## src/rtl/run_monitor_pkg.sv

```systemverilog
// run_monitor_pkg: shared state type, halt encoding and read-select map
// for the run-control / performance-monitor block.
package run_monitor_pkg;

  typedef enum logic [1:0] {
    IDLE    = 2'd0,
    RUN     = 2'd1,
    HALTED  = 2'd2,
    TIMEOUT = 2'd3
  } run_state_t;

  // RV32 EBREAK, the default end-of-run marker
  localparam logic [31:0] EBREAK_INSTR = 32'h00100073;

  // rd_sel encodings; event counters follow from SEL_EVT_BASE upward
  localparam int SEL_CYCLES   = 0;
  localparam int SEL_RETIRED  = 1;
  localparam int SEL_EVT_BASE = 2;

endpackage

```

## src/rtl/run_monitor_sat_counter.sv

```systemverilog
// sat_counter: W-bit up-counter with synchronous clear that sticks at
// all-ones instead of wrapping.
module sat_counter #(
  parameter int W = 32
) (
  input  logic         clk,
  input  logic         reset,
  input  logic         clr,
  input  logic         inc,
  output logic [W-1:0] cnt
);

  logic [W-1:0] r_cnt;

  // count up on inc, hold at max, clear wins over inc
  always_ff @(posedge clk or negedge reset) begin
    if (!reset)                     r_cnt <= '0;
    else if (clr)                   r_cnt <= '0;
    else if (inc && (r_cnt != '1))  r_cnt <= r_cnt + W'(1);
  end

  assign cnt = r_cnt;

endmodule

```

## src/rtl/run_monitor.sv

```systemverilog
// run_monitor: run-control FSM plus cycle / retired / event counters with
// a registered read port. Optional watchdog: RUN_MONITOR_WATCHDOG_EN.
module run_monitor
  import run_monitor_pkg::*;
#(
  parameter int          CNT_W       = 32,
  parameter int          N_EVT       = 4,
  parameter int          TIMEOUT_CYC = 5000,
  parameter logic [31:0] HALT_INSTR  = EBREAK_INSTR
) (
  input  logic                         clk,
  input  logic                         reset,
  input  logic                         start,
  input  logic                         clear,
  input  logic [31:0]                  instr,
  input  logic                         instr_valid,
  input  logic [N_EVT-1:0]             evt,
  input  logic [$clog2(N_EVT+2)-1:0]   rd_sel,
  output logic [CNT_W-1:0]             rd_data,
  output logic                         running,
  output logic                         halted,
  output logic                         timeout
);

  localparam int NCNT = N_EVT + 2;

  run_state_t                   r_state, w_state_nxt;
  logic                         w_run, w_halt, w_retire, w_wd_hit;
  logic [NCNT-1:0]              w_inc;
  logic [NCNT-1:0][CNT_W-1:0]   w_cnt;
  logic [CNT_W-1:0]             w_rd_mux, r_rd_data;

  assign w_run    = (r_state == RUN);
  assign w_halt   = w_run && instr_valid && (instr == HALT_INSTR);
  assign w_retire = w_run && instr_valid && (instr != HALT_INSTR);

`ifdef RUN_MONITOR_WATCHDOG_EN
  // cycles is about to step from TIMEOUT_CYC-1 to TIMEOUT_CYC on this edge
  assign w_wd_hit = w_run && (w_cnt[SEL_CYCLES] == CNT_W'(TIMEOUT_CYC - 1));
`else
  // no watchdog in this build; the limit parameter has no consumer
  logic w_unused_to;
  assign w_unused_to = ^TIMEOUT_CYC;
  assign w_wd_hit    = 1'b0;
`endif

  // state register
  always_ff @(posedge clk or negedge reset) begin
    if (!reset) r_state <= IDLE;
    else        r_state <= w_state_nxt;
  end

  // next state: clear > halt > timeout > start
  always_comb begin
    w_state_nxt = r_state;
    if (clear) begin
      w_state_nxt = IDLE;
    end else begin
      case (r_state)
        IDLE:    if (start) w_state_nxt = RUN;
        RUN: begin
          if (w_halt)        w_state_nxt = HALTED;
          else if (w_wd_hit) w_state_nxt = TIMEOUT;
        end
        default: ;
      endcase
    end
  end

  // counter order matches the read-select map: cycles, retired, events
  assign w_inc = {evt & {N_EVT{w_run}}, w_retire, w_run};

  for (genvar g = 0; g < NCNT; g++) begin : g_cnt
    sat_counter #(.W(CNT_W)) u_cnt (
      .clk   (clk),
      .reset (reset),
      .clr   (clear),
      .inc   (w_inc[g]),
      .cnt   (w_cnt[g])
    );
  end

  // read mux; unmapped selects read as zero
  always_comb begin
    w_rd_mux = '0;
    if (int'(rd_sel) < NCNT) w_rd_mux = w_cnt[rd_sel];
  end

  // registered read port: pre-edge counter values, one cycle latency
  always_ff @(posedge clk or negedge reset) begin
    if (!reset) r_rd_data <= '0;
    else        r_rd_data <= w_rd_mux;
  end

  assign rd_data = r_rd_data;
  assign running = w_run;
  assign halted  = (r_state == HALTED);
`ifdef RUN_MONITOR_WATCHDOG_EN
  assign timeout = (r_state == TIMEOUT);
`else
  assign timeout = 1'b0;
`endif

endmodule

```

## config.mk

```make
export PLATFORM = asap7
export DESIGN_NAME = run_monitor
export DESIGN_NICKNAME = d
export VERILOG_FILES = /design/src/rtl/run_monitor_pkg.sv /design/src/rtl/run_monitor_sat_counter.sv /design/src/rtl/run_monitor.sv
export SDC_FILE = /design/constraint.sdc
export NUM_CORES = 1
export LEC_CHECK = 0
export BUFFER_PORTS_ARGS = -buffer_cell BUFx2_ASAP7_75t_R
export CELL_PAD_IN_SITES_DETAIL_PLACEMENT = 1
export CELL_PAD_IN_SITES_GLOBAL_PLACEMENT = 2
export CORE_MARGIN = 1
export CORE_UTILIZATION = 40
export CORNER = BC
export DETAILED_ROUTE_END_ITERATION = 8
export PLACE_DENSITY_LB_ADDON = 0.1
export SLEW_MARGIN = 20
export SYNTH_ARGS = -nofsm -noshare
export SYNTH_HDL_FRONTEND = slang
export SYNTH_SLANG_ARGS = --single-unit
```

## constraint.sdc

```tcl
# times in ps, capacitances in fF
create_clock -name clk -period 343 [get_ports clk]
set_clock_uncertainty 10 [all_clocks]
set_input_delay 17.15 -clock clk [delete_from_list [all_inputs] [get_ports clk]]
set_output_delay 17.15 -clock clk [all_outputs]
set_load 1 [all_outputs]
```

## asap7_excerpts/config.mk

```make
# From asap7/config.mk (excerpt)
# The design's config.mk overrides what is set with ?=.
export DONT_USE_CELLS          = *x1p*_ASAP7* *xp*_ASAP7*
export DONT_USE_CELLS          += SDF* ICG*
export PLACE_DENSITY ?= 0.60
export MIN_ROUTING_LAYER       ?= M2
export MIN_CLK_ROUTING_LAYER   ?= M4
export MAX_ROUTING_LAYER       ?= M7
```

## asap7_excerpts/tech.lef

```lef
# From asap7/lef/asap7_tech_1x_201209.lef (excerpt)
LAYER M1
  TYPE ROUTING ;
  DIRECTION VERTICAL ;
  PITCH 0.036 ;
  WIDTH 0.018 ;
END M1
LAYER M2
  TYPE ROUTING ;
  DIRECTION HORIZONTAL ;
  WIDTH 0.018 ;
  PITCH 0.045 0.036 ;
END M2
LAYER M3
  TYPE ROUTING ;
  DIRECTION VERTICAL ;
  PITCH 0.036 ;
  WIDTH 0.018 ;
END M3
LAYER M4
  TYPE ROUTING ;
  DIRECTION HORIZONTAL ;
  PITCH 0.048 ;
  WIDTH 0.024 ;
END M4
LAYER M5
  TYPE ROUTING ;
  DIRECTION VERTICAL ;
  PITCH 0.048 ;
  WIDTH 0.024 ;
END M5
LAYER M6
  TYPE ROUTING ;
  DIRECTION HORIZONTAL ;
  PITCH 0.064 ;
  WIDTH 0.032 ;
END M6
LAYER M7
  TYPE ROUTING ;
  DIRECTION VERTICAL ;
  PITCH 0.064 ;
  WIDTH 0.032 ;
  TYPE ROUTING ;
  DIRECTION VERTICAL ;
END M7
# From asap7/lef/asap7sc7p5t_28_R_1x_220121a.lef (excerpt)
SITE asap7sc7p5t
  CLASS CORE ;
  SIZE 0.054 BY 0.270 ;
END asap7sc7p5t
```

## asap7_excerpts/setRC.tcl

```tcl
# From asap7/setRC.tcl (excerpt)
# Resistance in kohm and capacitance in fF, per um of wire. Final timing uses extracted values instead.
set_layer_rc -layer M2 -resistance 4.62311E-02 -capacitance 1.84542E-01
set_layer_rc -layer M3 -resistance 3.63251E-02 -capacitance 1.53955E-01
set_layer_rc -layer M4 -resistance 2.03083E-02 -capacitance 1.89434E-01
set_layer_rc -layer M5 -resistance 1.93005E-02 -capacitance 1.71593E-01
set_layer_rc -layer M6 -resistance 1.18619E-02 -capacitance 1.76146E-01
set_layer_rc -layer M7 -resistance 1.25311E-02 -capacitance 1.47030E-01
set_wire_rc -signal -resistance 3.23151E-02 -capacitance 1.73323E-01
set_wire_rc -clock -resistance 5.13971E-02 -capacitance 1.44549E-01
```

## asap7_excerpts/cells.lib

```liberty
/* Parts of the Liberty data used for synthesis and timing (excerpt, values as in the source).
   Cells: for some kinds of gate, the type with the most instances after synthesis of run 1. It also
   covers part of the worst setup path after synthesis of run 1. Delay tables are given for some
   arcs of that path. All files have the units and conditions of the first. Everything else is left
   out. */
/* asap7/lib/NLDM/asap7sc7p5t_INVBUF_RVT_FF_nldm_220122.lib.gz */
library (asap7sc7p5t_INVBUF_RVT_FF_nldm_211120) {
  delay_model : table_lookup;
  capacitive_load_unit (1,ff);
  leakage_power_unit : "1pW";
  time_unit : "1ps";
  voltage_unit : "1V";
  nom_temperature : 0;
  nom_voltage : 0.77;
  operating_conditions (PVT_0P77V_0C) {
    process : 1;
    temperature : 0;
    voltage : 0.77;
  }
  cell (INVx1_ASAP7_75t_R) {
    area : 0.04374;
    leakage_power () {
      value : 32.6162;
    }
    pin (Y) {
      direction : output;
      function : "!A";
    }
    pin (A) {
      direction : input;
      capacitance : 0.683716;
    }
  }
}
/* asap7/lib/NLDM/asap7sc7p5t_SIMPLE_RVT_FF_nldm_211120.lib.gz */
library (asap7sc7p5t_SIMPLE_RVT_FF_nldm_250407) {
  lu_table_template (delay_template_7x7) {
    variable_1 : input_net_transition;
    variable_2 : total_output_net_capacitance;
  }
  cell (AND2x2_ASAP7_75t_R) {
    area : 0.08748;
    cell_leakage_power : 91.3895;
    leakage_power () {
      value : 91.3895;
    }
    pin (Y) {
      direction : output;
      function : "(A * B)";
    }
    pin (A) {
      direction : input;
      capacitance : 0.565527;
    }
    pin (B) {
      direction : input;
      capacitance : 0.577011;
    }
  }
  cell (OR4x1_ASAP7_75t_R) {
    area : 0.10206;
    pin (Y) {
      direction : output;
      function : "(A) + (B) + (C) + (D)";
      timing () {
        related_pin : "B";
        timing_sense : positive_unate;
        timing_type : combinational;
        cell_fall (delay_template_7x7) {
          index_1 ("5, 10, 20, 40, 80, 160, 320");
          index_2 ("0.72, 1.44, 2.88, 5.76, 11.52, 23.04, 46.08");
          values ( \
            "23.7375, 26.6206, 31.3224, 39.2383, 53.3601, 80.29, 133.599", \
            "24.6858, 27.5613, 32.2623, 40.1823, 54.3012, 81.2437, 134.549", \
            "26.8262, 29.6945, 34.3977, 42.3257, 56.4516, 83.3903, 136.705", \
            "30.6761, 33.656, 38.4304, 46.4657, 60.6175, 87.5741, 140.866", \
            "36.7553, 39.7957, 44.6894, 52.8877, 67.3359, 94.4555, 147.783", \
            "47.0093, 50.2154, 55.2873, 63.6032, 78.1147, 105.36, 159.013", \
            "63.9752, 67.4709, 72.9623, 81.5975, 96.3486, 123.581, 177.147" \
          );
        }
      }
    }
    pin (A) {
      direction : input;
      capacitance : 0.65693;
    }
    pin (B) {
      direction : input;
      capacitance : 0.613645;
    }
    pin (C) {
      direction : input;
      capacitance : 0.612334;
    }
    pin (D) {
      direction : input;
      capacitance : 0.630443;
    }
  }
}
/* asap7/lib/NLDM/asap7sc7p5t_SEQ_RVT_FF_nldm_220123.lib */
library (asap7sc7p5t_SEQ_RVT_FF_nldm_220123) {
  lu_table_template (delay_template_7x7) {
    variable_1 : input_net_transition;
    variable_2 : total_output_net_capacitance;
  }
  cell (DFFASRHQNx1_ASAP7_75t_R) {
    area : 0.37908;
    leakage_power () {
      value : 190.671;
    }
    pin (QN) {
      direction : output;
      function : "IQN";
      timing () {
        related_pin : "CLK";
        timing_sense : non_unate;
        timing_type : rising_edge;
        cell_fall (delay_template_7x7) {
          index_1 ("5, 10, 20, 40, 80, 160, 320");
          index_2 ("0.72, 1.44, 2.88, 5.76, 11.52, 23.04, 46.08");
          values ( \
            "36.5224, 40.4407, 46.7566, 56.3899, 71.9257, 99.6584, 153.253", \
            "38.0546, 41.9779, 48.2945, 57.9249, 73.4601, 101.169, 154.744", \
            "40.8568, 44.7739, 51.0991, 60.73, 76.2625, 103.966, 157.508", \
            "45.0069, 48.9207, 55.2367, 64.8754, 80.4174, 108.155, 161.747", \
            "50.5199, 54.4289, 60.7485, 70.3828, 85.9414, 113.695, 167.257", \
            "57.7569, 61.6462, 67.9493, 77.5765, 93.1119, 120.851, 174.49", \
            "66.8251, 70.6945, 76.9778, 86.5942, 102.135, 129.85, 183.41" \
          );
        }
      }
    }
    pin (CLK) {
      direction : input;
      capacitance : 0.503152;
    }
    pin (D) {
      direction : input;
      capacitance : 0.623429;
    }
    pin (RESETN) {
      direction : input;
      capacitance : 0.802909;
    }
    pin (SETN) {
      direction : input;
      capacitance : 1.16446;
    }
    ff (IQN,IQNN) {
      clear : "!SETN";
      clocked_on : "CLK";
      next_state : "!D";
      preset : "!RESETN";
    }
  }
}
```

; After elaboration in Yosys (flattened, before gate mapping)
; Cells that the tools add are included.
[op_classes]
n_eq_ne = 12
order_cmp = 2
n_addsub = 6
n_bitwise = 1
mux = 19
n_reduce_logical = 18
[ops]
columns = op, n
row1 = 32-bit two-way mux, 14
row2 = "32-bit by 1-bit adder with 32-bit output, second input constant", 6
row3 = "32-bit != test, second input constant", 6
row4 = 32-bit binary-select mux with 3-bit select, 1
row5 = "32-bit by 21-bit == test with 1-bit output, second input constant", 1
row6 = "32-bit by 21-bit != test with 1-bit output, second input constant", 1
row7 = 2-bit nonzero test, 6
row8 = 1-bit logical AND, 9
row9 = 2-bit two-way mux, 3
row10 = "3-bit != test, second input constant", 2
row11 = 4-bit AND, 1
row12 = "3-bit by 4-bit less-than comparator with 1-bit output, second input constant", 1
row13 = 2-bit one-hot mux with 2 select lines, 1
row14 = "3-bit less-than comparator, second input constant", 1
row15 = 3-bit AND reduction, 1
row16 = 3-bit nonzero test, 1
row17 = "2-bit by 1-bit == test with 1-bit output, second input constant", 1
row18 = "2-bit == test, second input constant", 1
row19 = 2-bit zero test, 1
[totals]
in_bits = 44
out_inout_bits = 35
wordCells = 66
regBits = 226

; Longest topological paths before layout
; Gate-level depths: netlist of run 1.
[depth]
ltp_word = 6
depth_mapped = 9
ltp_nobuf = 7

; Hierarchy
; From an unflattened synthesis of run 1, not the netlist that was laid out.
[hier_totals]
cells_unflattened = 1766
area_unflattened_um2 = 227.652
[by_module_without_submodules]
columns = mod, n_inst, area_per_inst_um2, cells_per_inst, seq_area_each_um2
row1 = sat_counter, 6, 29.816, 218, 12.131
row2 = run_monitor, 1, 48.756, 458, 12.889

; Least setup slack after synthesis of run 1
; Ideal clock, no wire load.
[synth_path]
kind = reg2reg
startpoint = register g_cnt[1].u_cnt.r_cnt[0]
endpoint = register g_cnt[1].u_cnt.r_cnt[14]
setup_ps = 14.9
slack_ps = 71.7
synth_period_minus_slack_ps = 271.3
arrival_time_ps = 246.5
path_stages_with_launch = 9
path_buffers = 2
required_time_ps = 318.1
cell_sequence = DFFASRHQNx1 > OR5x1 > OR4x1 > BUFx2 > NOR3x1 > AO211x2 > BUFx3 > OR4x1 > AND3x1
[synth_via]
elab_chain_cells = 3
word_cells_on_any_way = 6
classes_between = add/sub (1) / eq/ne (1) / mux (2) / reduce/logical (2)
[synth_rtl]
columns = element, line_no
row1 = from (decl), run_monitor_sat_counter.sv:13  ; logic [W-1:0] r_cnt;
row2 = from (signal assigned), run_monitor_sat_counter.sv:19  ; else if (inc && (r_cnt != '1)) r_cnt <= r_cnt + W'(1);
row3 = 32-bit by 1-bit adder with 32-bit output or 32-bit != test (tied branches), run_monitor_sat_counter.sv:19
row4 = 32-bit two-way mux or 1-bit logical AND (tied branches), run_monitor_sat_counter.sv:19
row5 = 32-bit two-way mux or 2-bit nonzero test (tied branches), -
; Parallel ways exist; a longest one is shown, timed or not. The select of a mux whose other input is x is not followed.
; A chain may end at the register's enable or synchronous reset.

; Worst setup path in the final report of run 1
[layout_path]
startpoint = register g_cnt[1].u_cnt.r_cnt[3]
endpoint = register g_cnt[1].u_cnt.r_cnt[0]
[layout_via]
elab_chain_cells = 3
[layout_rtl]
columns = element, line_no
row1 = 32-bit != test, run_monitor_sat_counter.sv:19
row2 = 1-bit logical AND, run_monitor_sat_counter.sv:19
row3 = 2-bit nonzero test (no source line), -
; Every way passes these cells.

; Use of the excerpt's cells after synthesis of run 1
[synth_cells_by_type]
columns = lib_cell, n, total_area_um2
row1 = DFFASRHQNx1, 226, 85.672
row2 = INVx1, 133, 5.817
row3 = AND2x2, 105, 9.185
row4 = OR4x1, 72, 7.348
row5 = other types (32), 864, 90.790
row6 = all cells, 1400, 198.813

; Worst setup path after synthesis of run 1, arc by arc
; Ideal clock, no wire load.
[synth_path_start]
kind = reg2reg
launch_clock_arrival_ps = 0.0
[synth_arcs]
columns = lib_cell, pins, edges, input_slew_ps, load_fF, arc_delay_ps
row1 = DFFASRHQNx1, CLK -> QN, rise -> fall, 0.0, 5.10, 52.6
row2 = OR5x1, A -> Y, fall -> fall, 37.3, 3.61, 43.2
row3 = OR4x1, B -> Y, fall -> fall, 26.3, 0.58, 27.5
row4 = BUFx2, A -> Y, fall -> fall, 9.4, 5.92, 21.0
row5 = NOR3x1, A -> Y, fall -> rise, 17.7, 2.95, 16.2
row6 = AO211x2, B -> Y, rise -> rise, 24.7, 5.27, 29.2
row7 = BUFx3, A -> Y, rise -> rise, 20.7, 7.10, 21.8
row8 = OR4x1, D -> Y, rise -> rise, 17.5, 1.57, 17.2
row9 = AND3x1, B -> Y, rise -> rise, 12.1, 0.62, 17.8
[synth_capture]
arrival_time_ps = 246.5
required_time_ps = 318.1
slack_ps = 71.7

==> results of run 1 <==
-- cells in the mapped netlist, types with 48 or more instances --
| cell type | count |
|---|---|
| INVx1 | 133 |
| AO21x1 | 94 |
| NOR2x1 | 59 |
| AND2x2 | 105 |
| DFFASRHQNx1 | 226 |
| AND3x1 | 72 |
| BUFx2 | 76 |
| OA211x2 | 54 |
| NAND2x1 | 59 |
| OR3x1 | 97 |
| OAI21x1 | 48 |
| OR4x1 | 72 |
-- power by group through the flow --
stage	clock network, mW	logic [mW]	registers (mW)
final	0.802	0.249	0.577
after global routing	0.844	0.263	0.577
after CTS	0.815	0.249	0.578
after detailed placement	0	0.245	0.591
after global placement	0	0.244	0.591
after floorplan	0	0.173	0.590
-- cell families after synthesis --
family          after synthesis
compound gates              344
xor+xnor                     38
buf+inv                     216
flops                       226
other cells                   2
simple gates                574
-- path summary, 6_finish.rpt --
| kind | endpoint | slack, ps | cells past startpoint | from |
|---|---|---|---|---|
| max in group asynchronous | g_cnt[1].u_cnt.cnt[15]$_DFFE_PN0P_ | 220 | 5 | reset |
| min in group asynchronous | g_cnt[4].u_cnt.cnt[3]$_DFFE_PN0P_ | 9 | 5 | reset |
| hold / removal | g_cnt[2].u_cnt.cnt[18]$_DFFE_PN0P_ | 3 | 4 | clear |
| hold reg to reg | g_cnt[1].u_cnt.cnt[10]$_DFFE_PN0P_ | 31 | 1 | g_cnt[1].u_cnt.cnt[10]$_DFFE_PN0P_ |
| setup / recovery | g_cnt[1].u_cnt.cnt[0]$_DFFE_PN0P_ | 33 | 6 | g_cnt[1].u_cnt.cnt[3]$_DFFE_PN0P_ |
| setup reg to reg | g_cnt[1].u_cnt.cnt[0]$_DFFE_PN0P_ | 33 | 6 | g_cnt[1].u_cnt.cnt[3]$_DFFE_PN0P_ |
-- metal layers --
layer / GRT usage (%) / routed length, um / vias to the layer above
M3: 22.3 / 2640 / 676
M6: 0.0106 / 0 / 2
M4: 1.36 / 337 / 86
M5: 1.66 / 111 / 2
M1: - / - / 5269
M7: 0.104 / 5 / -
M2: 26.1 / 2140 / 8710
-- cell type report --
cell class | instances | area [um^2]
sequential | 226 | 85.7
inverter | 133 | 5.85
tie | 227 | 9.93
timing repair buffer | 121 | 9.72
clock buffer | 20 | 5.26
multi-input combinational | 956 | 101
clock inverter | 3 | 0.554
tap | 164 | 4.78
fill | 3131 | 270
-- per-stage QoR --
stage          std cells  setup WS, ps
6_report            1850          33.2
3_5_place_dp        1811          42.8
5_1_grt             1850          26.8
2_1_floorplan       1625          71.7
3_3_place_gp        1811          49.0
4_1_cts             1850          38.8
-- state kept, by name, summed over array words and instances (netlist names) --
signal	flops
g_cnt.u_cnt.cnt	192
r_state	2
rd_data	32
-- worst max-delay path, cell delays in order, from the launching register on --
cell and delay [ps]:
DFFASRHQNx1 54, OR5x1 48, OR4x1 48, NOR3x1 23, AOI211x1 50, XNOR2x2 40, AND2x2 15
-- placed cells by master, fill, tap and decap left out, types with 32 or more instances in the layout --
master         n
DFFASRHQNx1  226
TIEHIx1      226
INVx1        132
AND2x2       105
OR3x1         97
AO21x1        94
BUFx2         93
OR4x1         72
AND3x1        72
NAND2x1       59
NOR2x1        59
OA211x2       54
OAI21x1       48
OR2x2         44
OA21x2        37
OAI22x1       34
AOI21x1       33
OR5x1         32
==> impl_metrics.env, run 1 <==
export IMPL_synthAdderAreaFrac_pct=0
export IMPL_drcViolationCount=0
export IMPL_grt_pass1_vias=13400
export IMPL_post_route_cell_area_um2=223
export IMPL_slew_headroom_pct=27.3
export IMPL_pwr_share_comb_pct=15.3
export IMPL_grt_usage_pct=10.6
export IMPL_wl_per_cell_um=2.83
export IMPL_layout_nets=1724
export IMPL_hold_buffers=16
export IMPL_setup_viol=0
export IMPL_drive_above_1_share_pct=25.6
export IMPL_clock_fmax_ghz=3.23
export IMPL_hold_viol_final=0
export IMPL_synthTopCellsByArea="DFFASRHQNx1 (43%), AND2x2 (4.6%), OR3x1 (4.3%)"
export IMPL_io_buffers=77
export IMPL_cts_resized=0
export IMPL_crit_type="register to register"
export IMPL_synth_warning_count=1
export IMPL_status="complete, no violations"
export IMPL_internal_power_mw=1.09
export IMPL_die_h_um=24.3
export IMPL_dp_hpwl_um=3860
export IMPL_min_path_type="input pin to register"
export IMPL_dr_pass1_iters=4
export IMPL_ant_nets=0
export IMPL_htree_num_levels=1
export IMPL_cts_buffers=15
export IMPL_seqPwrFrac_pct=35.4
export IMPL_synthCells=1400
export IMPL_syn_area_per_cell_um2=0.142
export IMPL_async_flop_share_pct=100
export IMPL_design_core_area_um2=493
export IMPL_clock_sinks=226
export IMPL_synth_seq_cells=226
export IMPL_synth_compound_gate_area_share_pct=20.6
export IMPL_gp_congestion=0.608
export IMPL_fin_setup_tns_ps=0
export IMPL_power_leakage_nw=102
export IMPL_synthXorXnorAreaFrac_pct=3.07
export IMPL_ys_seq_area_share_pct=43.1
export IMPL_grt_max_degree=93
export IMPL_fp_row_count=82
export IMPL_start_kind="register"
export IMPL_overflow=0
export IMPL_root_buffer="BUFx8"
export IMPL_synthFlopType="DFFASRHQNx1"
export IMPL_fp_dieW_um=24.3
export IMPL_cp_max_fo=17
export IMPL_fin_crit_sh_pct=90.3
export IMPL_finalMaxSlewViolations=0
export IMPL_pin_count=79
export IMPL_worst_hold_slack_ps=3.04
export IMPL_swShare_pct=32.8
export IMPL_start_util_pct=40.4
export IMPL_power_switching_mw=0.534
export IMPL_num_vias=14700
export IMPL_end_kind="register"
export IMPL_final_core_util_pct=45.2
export IMPL_vias_per_cell=7.97
export IMPL_dpl_instance_area_um2=216
export IMPL_rsz0062_at_grt="false"
export IMPL_netlist_area_um2=199
export IMPL_synth_cell_types=36
export IMPL_synth_top_area_share_pct=43.1
export IMPL_tritoncts="built"
export IMPL_design_die_area_um2=590
export IMPL_power_frac_clock_pct=49.3
export IMPL_power_mw=1.63
export IMPL_drt_wl_total_um=5230
export IMPL_clock_path_buffers=3
export IMPL_cts_setup_buffers=0
export IMPL_maxCapViolations=0
export IMPL_p_per_area_nw_per_um2=7310
export IMPL_area_growth_pct=12.0
export IMPL_cp_required_ps=381
export IMPL_vdd_drop_max_mv=3.19
export IMPL_synth_top_area_cell="DFFASRHQNx1"
export IMPL_period_needed_ps=310
export IMPL_synth_comb_area_leader="simple AND/OR/NAND/NOR gates"
export IMPL_clk_latency_ps=65
export IMPL_drtIter0Drc=321
export IMPL_antenna_cells=0
export IMPL_clk_pin_slew_worst_paths_ps=14
export IMPL_grt_pass1_wl_um=7890
export IMPL_synth_simple_area_share_pct=27.1
export IMPL_cp_arrival_ps=347
export IMPL_worst_pin_slew_ps=233
Note: power is estimated with default switching activity, not from simulation.
==> run 2: changes to the inputs <==
BUFFER_PORTS_ARGS = -buffer_cell BUFx3_ASAP7_75t_R   (was -buffer_cell BUFx2_ASAP7_75t_R)
==> run 2 against run 1 <==
Clock power up 5.9%. Combinational power up 5%. Sequential power about the same. Wire length up 1.1%. Cell count up 0.76%. Total power up 3.7%. Critical path depth unchanged. Worst hold slack better by 0.77 ps. Global-route usage about the same.
==> impl_metrics.env, run 2 (synthesis gave the netlist of run 1 again) <==
export IMPL_drt_wl_total_um=5290
export IMPL_status="complete, no violations"
export IMPL_wl_m2_um=2170
export IMPL_slowest_stage="OR5x1"
export IMPL_overflow=0
export IMPL_dpl_instance_area_um2=217
export IMPL_htree_num_levels=1
export IMPL_design_core_area_um2=493
export IMPL_cts_buffers=15
export IMPL_rsz0062_at_grt="false"
export IMPL_vias_per_cell=7.89
export IMPL_clk_pin_slew_worst_paths_ps=14
export IMPL_die_h_um=24.3
export IMPL_clk_latency_ps=66
export IMPL_post_route_cell_area_um2=225
export IMPL_hold_viol_final=0
export IMPL_p_per_area_nw_per_um2=7490
export IMPL_fin_crit_sh_pct=92.2
export IMPL_cp_cell_sequence="OR4x1, OR5x1, NOR3x2, AO21x2, OR5x1, AND3x1"
export IMPL_pin_count=79
export IMPL_io_buffers=77
export IMPL_cts_setup_buffers=0
export IMPL_layout_common_cells="DFFASRHQNx1 (226), TIEHIx1 (226), INVx1 (132), AND2x2 (105), OR3x1 (97)"
export IMPL_fp_row_count=82
export IMPL_crit_top_cell="OR5x1"
export IMPL_largest_reg_flops=192
export IMPL_drtIter0Drc=382
export IMPL_area_growth_pct=13.4
export IMPL_cp_required_ps=382
export IMPL_root_buffer="BUFx8"
export IMPL_wl_per_cell_um=2.84
export IMPL_setup_viol=0
export IMPL_grt_pass1_vias=13300
export IMPL_start_util_pct=40.4
export IMPL_drcViolationCount=0
export IMPL_vdd_drop_max_mv=3.48
export IMPL_clock_path_buffers=3
export IMPL_layout_nets=1736
export IMPL_critPathMaxStageDelay_ps=60
export IMPL_grt_pass1_wl_um=7850
export IMPL_cp_arrival_ps=355
export IMPL_power_mw=1.69
export IMPL_end_kind="register"
export IMPL_min_path_type="input pin to async pin"
export IMPL_drive_above_1_share_pct=26.2
export IMPL_worst_pin_slew_ps=178
export IMPL_grt_usage_pct=10.6
export IMPL_gp_congestion=0.572
export IMPL_grt_max_degree=60
export IMPL_slew_headroom_pct=44.3
export IMPL_period_needed_ps=316
export IMPL_fin_setup_tns_ps=0
export IMPL_routed_wl_m3_um=2650
export IMPL_dr_pass1_iters=5
export IMPL_num_vias=14700
export IMPL_clock_sinks=226
export IMPL_cp_max_fo=25
export IMPL_start_kind="register"
export IMPL_fp_dieW_um=24.3
export IMPL_cts_resized=0
export IMPL_design_die_area_um2=590
export IMPL_maxCapViolations=0
export IMPL_crit_type="register to register"
export IMPL_antenna_cells=0
export IMPL_clock_fmax_ghz=3.16
export IMPL_wl_m4_um=359
export IMPL_finalMaxSlewViolations=0
export IMPL_power_leakage_nw=106
export IMPL_tritoncts="built"
export IMPL_maxUsedRoutingLayer="M5"
export IMPL_dp_hpwl_um=3870
export IMPL_ant_nets=0
[run 2: what timing repair did]
action	CTS	global route
hold buffers	28	0
endpoints found under the setup margin	0	0
endpoints found under the hold margin	120	0
[run 2: final cells by class]
class	instances	area (um^2)
Clock inverter	1	0.146
Tap cell	164	4.78
Fill cell	3141	267
Tie cell	227	9.93
Timing Repair Buffer	133	12.2
Multi-Input combinational cell	956	101
Sequential cell	226	85.7
Clock buffer	24	5.92
Inverter	133	5.85
[run 2: path summary, 6_finish.rpt]
check | cells past startpoint | slack [ps] | end | from
setup / recovery | 6 | 27 | g_cnt[2].u_cnt.cnt[15]$_DFFE_PN0P_ | g_cnt[2].u_cnt.cnt[1]$_DFFE_PN0P_
hold / removal | 5 | 4 | g_cnt[3].u_cnt.cnt[25]$_DFFE_PN0P_ | reset
setup reg to reg | 6 | 27 | g_cnt[2].u_cnt.cnt[15]$_DFFE_PN0P_ | g_cnt[2].u_cnt.cnt[1]$_DFFE_PN0P_
hold reg to reg | 1 | 32 | g_cnt[0].u_cnt.cnt[31]$_DFFE_PN0P_ | g_cnt[0].u_cnt.cnt[31]$_DFFE_PN0P_
max in group asynchronous | 7 | 235 | g_cnt[0].u_cnt.cnt[31]$_DFFE_PN0P_ | reset
min in group clk | 5 | 6 | g_cnt[5].u_cnt.cnt[31]$_DFFE_PN0P_ | evt[3]
[run 2: report_power, final]
part | internal (mW) | total (mW) | switching [mW] | leakage (nW)
Clock | 0.480 | 0.849 | 0.369 | 5.88
Sequential | 0.571 | 0.578 | 0.00696 | 22.7
Combinational | 0.100 | 0.262 | 0.162 | 77.3
[run 2: critical path, delay by kind of cell (launching register included)]
kind             cells  cell delay, ps
flip-flops           1              54
AO/OA/AOI/OAI        1              49
AND/OR/NAND/NOR      5             180
[run 2: metal layers]
| metal | GRT usage [%] | vias up |
|---|---|---|
| M7 | 0 | - |
| M6 | 0 | 0 |
| M5 | 1.55 | 0 |
| M4 | 1.59 | 81 |
| M3 | 22.3 | 651 |
| M2 | 26.4 | 8672 |
| M1 | - | 5295 |
[run 2: stage by stage]
stage                     hold WS, ps  setup WS, ps  utilization [%]  instances
after floorplan                 -9.75          71.7                -       1625
after global placement           31.9          37.6             44.0       1809
after detailed placement         31.5          36.2             44.0       1809
after CTS                        1.58          31.2             45.6       1862
after global routing             2.71          17.4             45.8       1864
final                            3.81          26.7             45.8       1864
==> run 3: changes to the inputs <==
RECOVER_POWER = 100   (was not set)
SYNTH_HIERARCHICAL = 1   (was not set)
SYNTH_MINIMUM_KEEP_SIZE = 0   (was not set)
==> run 3 against run 2 <==
Design area increased by 11%. Fmax increased by 10%. Synthesized cell count grew 26%. Largest cell class unchanged.
==> impl_metrics.env, run 3 <==
export IMPL_synth_simple_area_share_pct=25.4
export IMPL_setup_viol=0
export IMPL_cp_max_fo=24
export IMPL_gp_congestion=0.601
export IMPL_overflow=0
export IMPL_antenna_cells=0
export IMPL_cts_setup_buffers=0
export IMPL_cp_required_ps=397
export IMPL_clock_sinks=226
export IMPL_synthCells=1766
export IMPL_cts_resized=0
export IMPL_layout_commonest_cell="INVx1"
export IMPL_drive_above_1_share_pct=21.6
export IMPL_dpl_instance_area_um2=244
export IMPL_reg2reg_from="g_cnt[3].u_cnt/cnt[0]$_DFFE_PN0P_"
export IMPL_swShare_pct=34.3
export IMPL_synth_comb_area_leader="compound AO/OA/AOI/OAI gates"
export IMPL_yosysMostFrequentCell="INVx1"
export IMPL_io_buffers=77
export IMPL_synth_top_area_cell="DFFASRHQNx1"
export IMPL_synthTopCellsByArea="DFFASRHQNx1 (38%), INVx1 (6.6%), AOI221x1 (4.8%)"
export IMPL_finalMaxSlewViolations=0
export IMPL_pin_count=79
export IMPL_slew_headroom_pct=22.0
export IMPL_period_needed_ps=287
export IMPL_design_core_area_um2=566
export IMPL_vias_per_cell=8.05
export IMPL_vdd_drop_max_mv=3.47
export IMPL_ant_nets=0
export IMPL_synth_top_area_share_pct=37.6
export IMPL_synthXorXnorAreaFrac_pct=0.845
export IMPL_syn_area_per_cell_um2=0.129
export IMPL_fin_setup_tns_ps=0
export IMPL_synth_warning_count=38
export IMPL_fp_dieW_um=25.9
export IMPL_hold_buffers=28
export IMPL_dr_pass1_iters=4
export IMPL_design_die_area_um2=669
export IMPL_synthFlopType="DFFASRHQNx1"
export IMPL_nFillCells=3748
export IMPL_power_frac_clock_pct=50.1
export IMPL_area_growth_pct=10.4
export IMPL_r2r_cells=5
export IMPL_wl_per_cell_um=2.91
export IMPL_synth_compound_gate_area_share_pct=26.1
export IMPL_hp_start="instr[12]"
export IMPL_async_flop_share_pct=100
export IMPL_pwr_share_comb_pct=15.0
export IMPL_htree_num_levels=1
export IMPL_num_vias=17900
export IMPL_worst_hold_slack_ps=1.40
export IMPL_netlist_area_um2=228
export IMPL_layout_common_cells="INVx1 (344), DFFASRHQNx1 (226), TIEHIx1 (226), OR3x1 (130), AO21x1 (120)"
export IMPL_drcViolationCount=0
export IMPL_cp_arrival_ps=341
export IMPL_rsz0062_at_grt="false"
export IMPL_root_buffer="BUFx8"
export IMPL_synthTopCellsByCount="INVx1 (345), DFFASRHQNx1 (226), OR3x1 (124)"
export IMPL_status="complete, no violations"
export IMPL_power_leakage_nw=118
export IMPL_p_per_area_nw_per_um2=6520
export IMPL_power_switching_mw=0.562
export IMPL_start_kind="register"
export IMPL_grt_pass1_wl_um=9590
export IMPL_largest_reg_flops=192
export IMPL_crit_type="register to register"
export IMPL_grt_usage_pct=11.3
export IMPL_internal_power_mw=1.08
export IMPL_fin_crit_sh_pct=83.7
export IMPL_fp_row_count=88
export IMPL_start_util_pct=40.2
export IMPL_dp_hpwl_um=4770
export IMPL_cts_buffers=15
export IMPL_end_kind="register"
export IMPL_grt_pass1_vias=16500
export IMPL_ys_seq_area_share_pct=37.6
export IMPL_r2r_slack_ps=56
export IMPL_synth_seq_cells=226
export IMPL_layout_nets=2087
export IMPL_clock_fmax_ghz=3.48
export IMPL_hold_path_depth=7
export IMPL_post_route_cell_area_um2=251
export IMPL_tritoncts="built"
export IMPL_grt_max_degree=65
export IMPL_clock_path_buffers=3
export IMPL_die_h_um=25.9
export IMPL_whs_endpoint="r_state[1]$_DFFE_PN0P_"
export IMPL_min_path_type="input pin to register"
export IMPL_clk_pin_slew_worst_paths_ps=15
export IMPL_drtIter0Drc=465
export IMPL_clk_latency_ps=67
export IMPL_worst_pin_slew_ps=250
export IMPL_rr_endpoint="g_cnt[3].u_cnt/cnt[20]$_DFFE_PN0P_"
export IMPL_drt_wl_total_um=6470
export IMPL_synthAdderAreaFrac_pct=0
export IMPL_seqPwrFrac_pct=34.9
export IMPL_synth_cell_types=31
export IMPL_hold_viol_final=0
export IMPL_maxCapViolations=0
==> run 3: final cells by class <==
class / instances / area [um^2] / share of cell area (%)
Clock buffer: 19 / 5.19 / 2.07
Clock inverter: 5 / 0.467 / 0.186
Inverter: 345 / 15.1 / 6.01
Multi-Input combinational cell: 1097 / 119 / 47.4
Sequential cell: 226 / 85.7 / 34.1
Tap cell: 176 / 5.13 / 2.04
Tie cell: 227 / 9.93 / 3.95
Timing Repair Buffer: 131 / 10.7 / 4.27
==> run 3: layer usage <==
layer | up-vias | part of all wire, % | global-route usage (%) | wire length (um)
M4 | 119 | 4.7 | 1.26 | 302
M2 | 10600 | 39 | 26.2 | 2530
M3 | 718 | 54 | 25.4 | 3480
M7 | - | 0 | 0 | 0
M5 | 0 | 2.3 | 1.77 | 150
M6 | 0 | 0 | 0 | 0
M1 | 6504 | - | - | -
==> run 3: worst max-delay path: stages, from the launching register on <==
cell,delay [ps]
DFFASRHQNx1,58
OR5x1,56
OR3x1,43
OA31x2,50
OA211x2,38
OA21x2,17
==> run 3: cell families (layout without fill, tap and decap cells) <==
family | Yosys count | after routing
buf+inv | 435 | 500
flops | 226 | 226
compound gates | 479 | 479
xor+xnor | 12 | 12
simple gates | 606 | 606
other cells | 8 | 227
==> run 3: worst max path at each step <==
| stage | to | cells after the start | slack, ps | from |
|---|---|---|---|---|
| global placement | g_cnt[1].u_cnt/cnt[20]$_DFFE_PN0P_ | 10 | 36 | instr[23] |
| global route | g_cnt[0].u_cnt/cnt[20]$_DFFE_PN0P_ | 5 | 51 | g_cnt[0].u_cnt/cnt[0]$_DFFE_PN0P_ |
| floorplan | g_cnt[1].u_cnt/cnt[20]$_DFFE_PN0P_ | 10 | 65 | instr[23] |
| finish | g_cnt[3].u_cnt/cnt[20]$_DFFE_PN0P_ | 5 | 56 | g_cnt[3].u_cnt/cnt[0]$_DFFE_PN0P_ |
| CTS | g_cnt[1].u_cnt/cnt[9]$_DFFE_PN0P_ | 7 | 60 | r_state[0]$_DFFE_PN0P_ |
| detailed placement | g_cnt[1].u_cnt/cnt[20]$_DFFE_PN0P_ | 10 | 33 | instr[23] |
==> run 3: power groups by stage <==
stage | sequential, mW | clock (mW) | combinational, mW
floorplan | 0.584 | 0 | 0.178
global placement | 0.586 | 0 | 0.241
detailed placement | 0.586 | 0 | 0.242
CTS | 0.573 | 0.831 | 0.249
global route | 0.572 | 0.854 | 0.259
finish | 0.572 | 0.821 | 0.247
==> run 3: per-stage QoR <==
| step | std cells | utilization (%) | worst slack, ps | power (mW) |
|---|---|---|---|---|
| final | 2226 | 44.4 | 56.0 | 1.64 |
| after detailed placement | 2174 | 43.2 | 32.9 | 0.828 |
| after global routing | 2226 | 44.4 | 51.3 | 1.68 |
| after global placement | 2174 | 43.2 | 36.0 | 0.827 |
| after CTS | 2226 | 44.5 | 60.3 | 1.65 |
| after floorplan | 1985 | - | 65.0 | 0.762 |
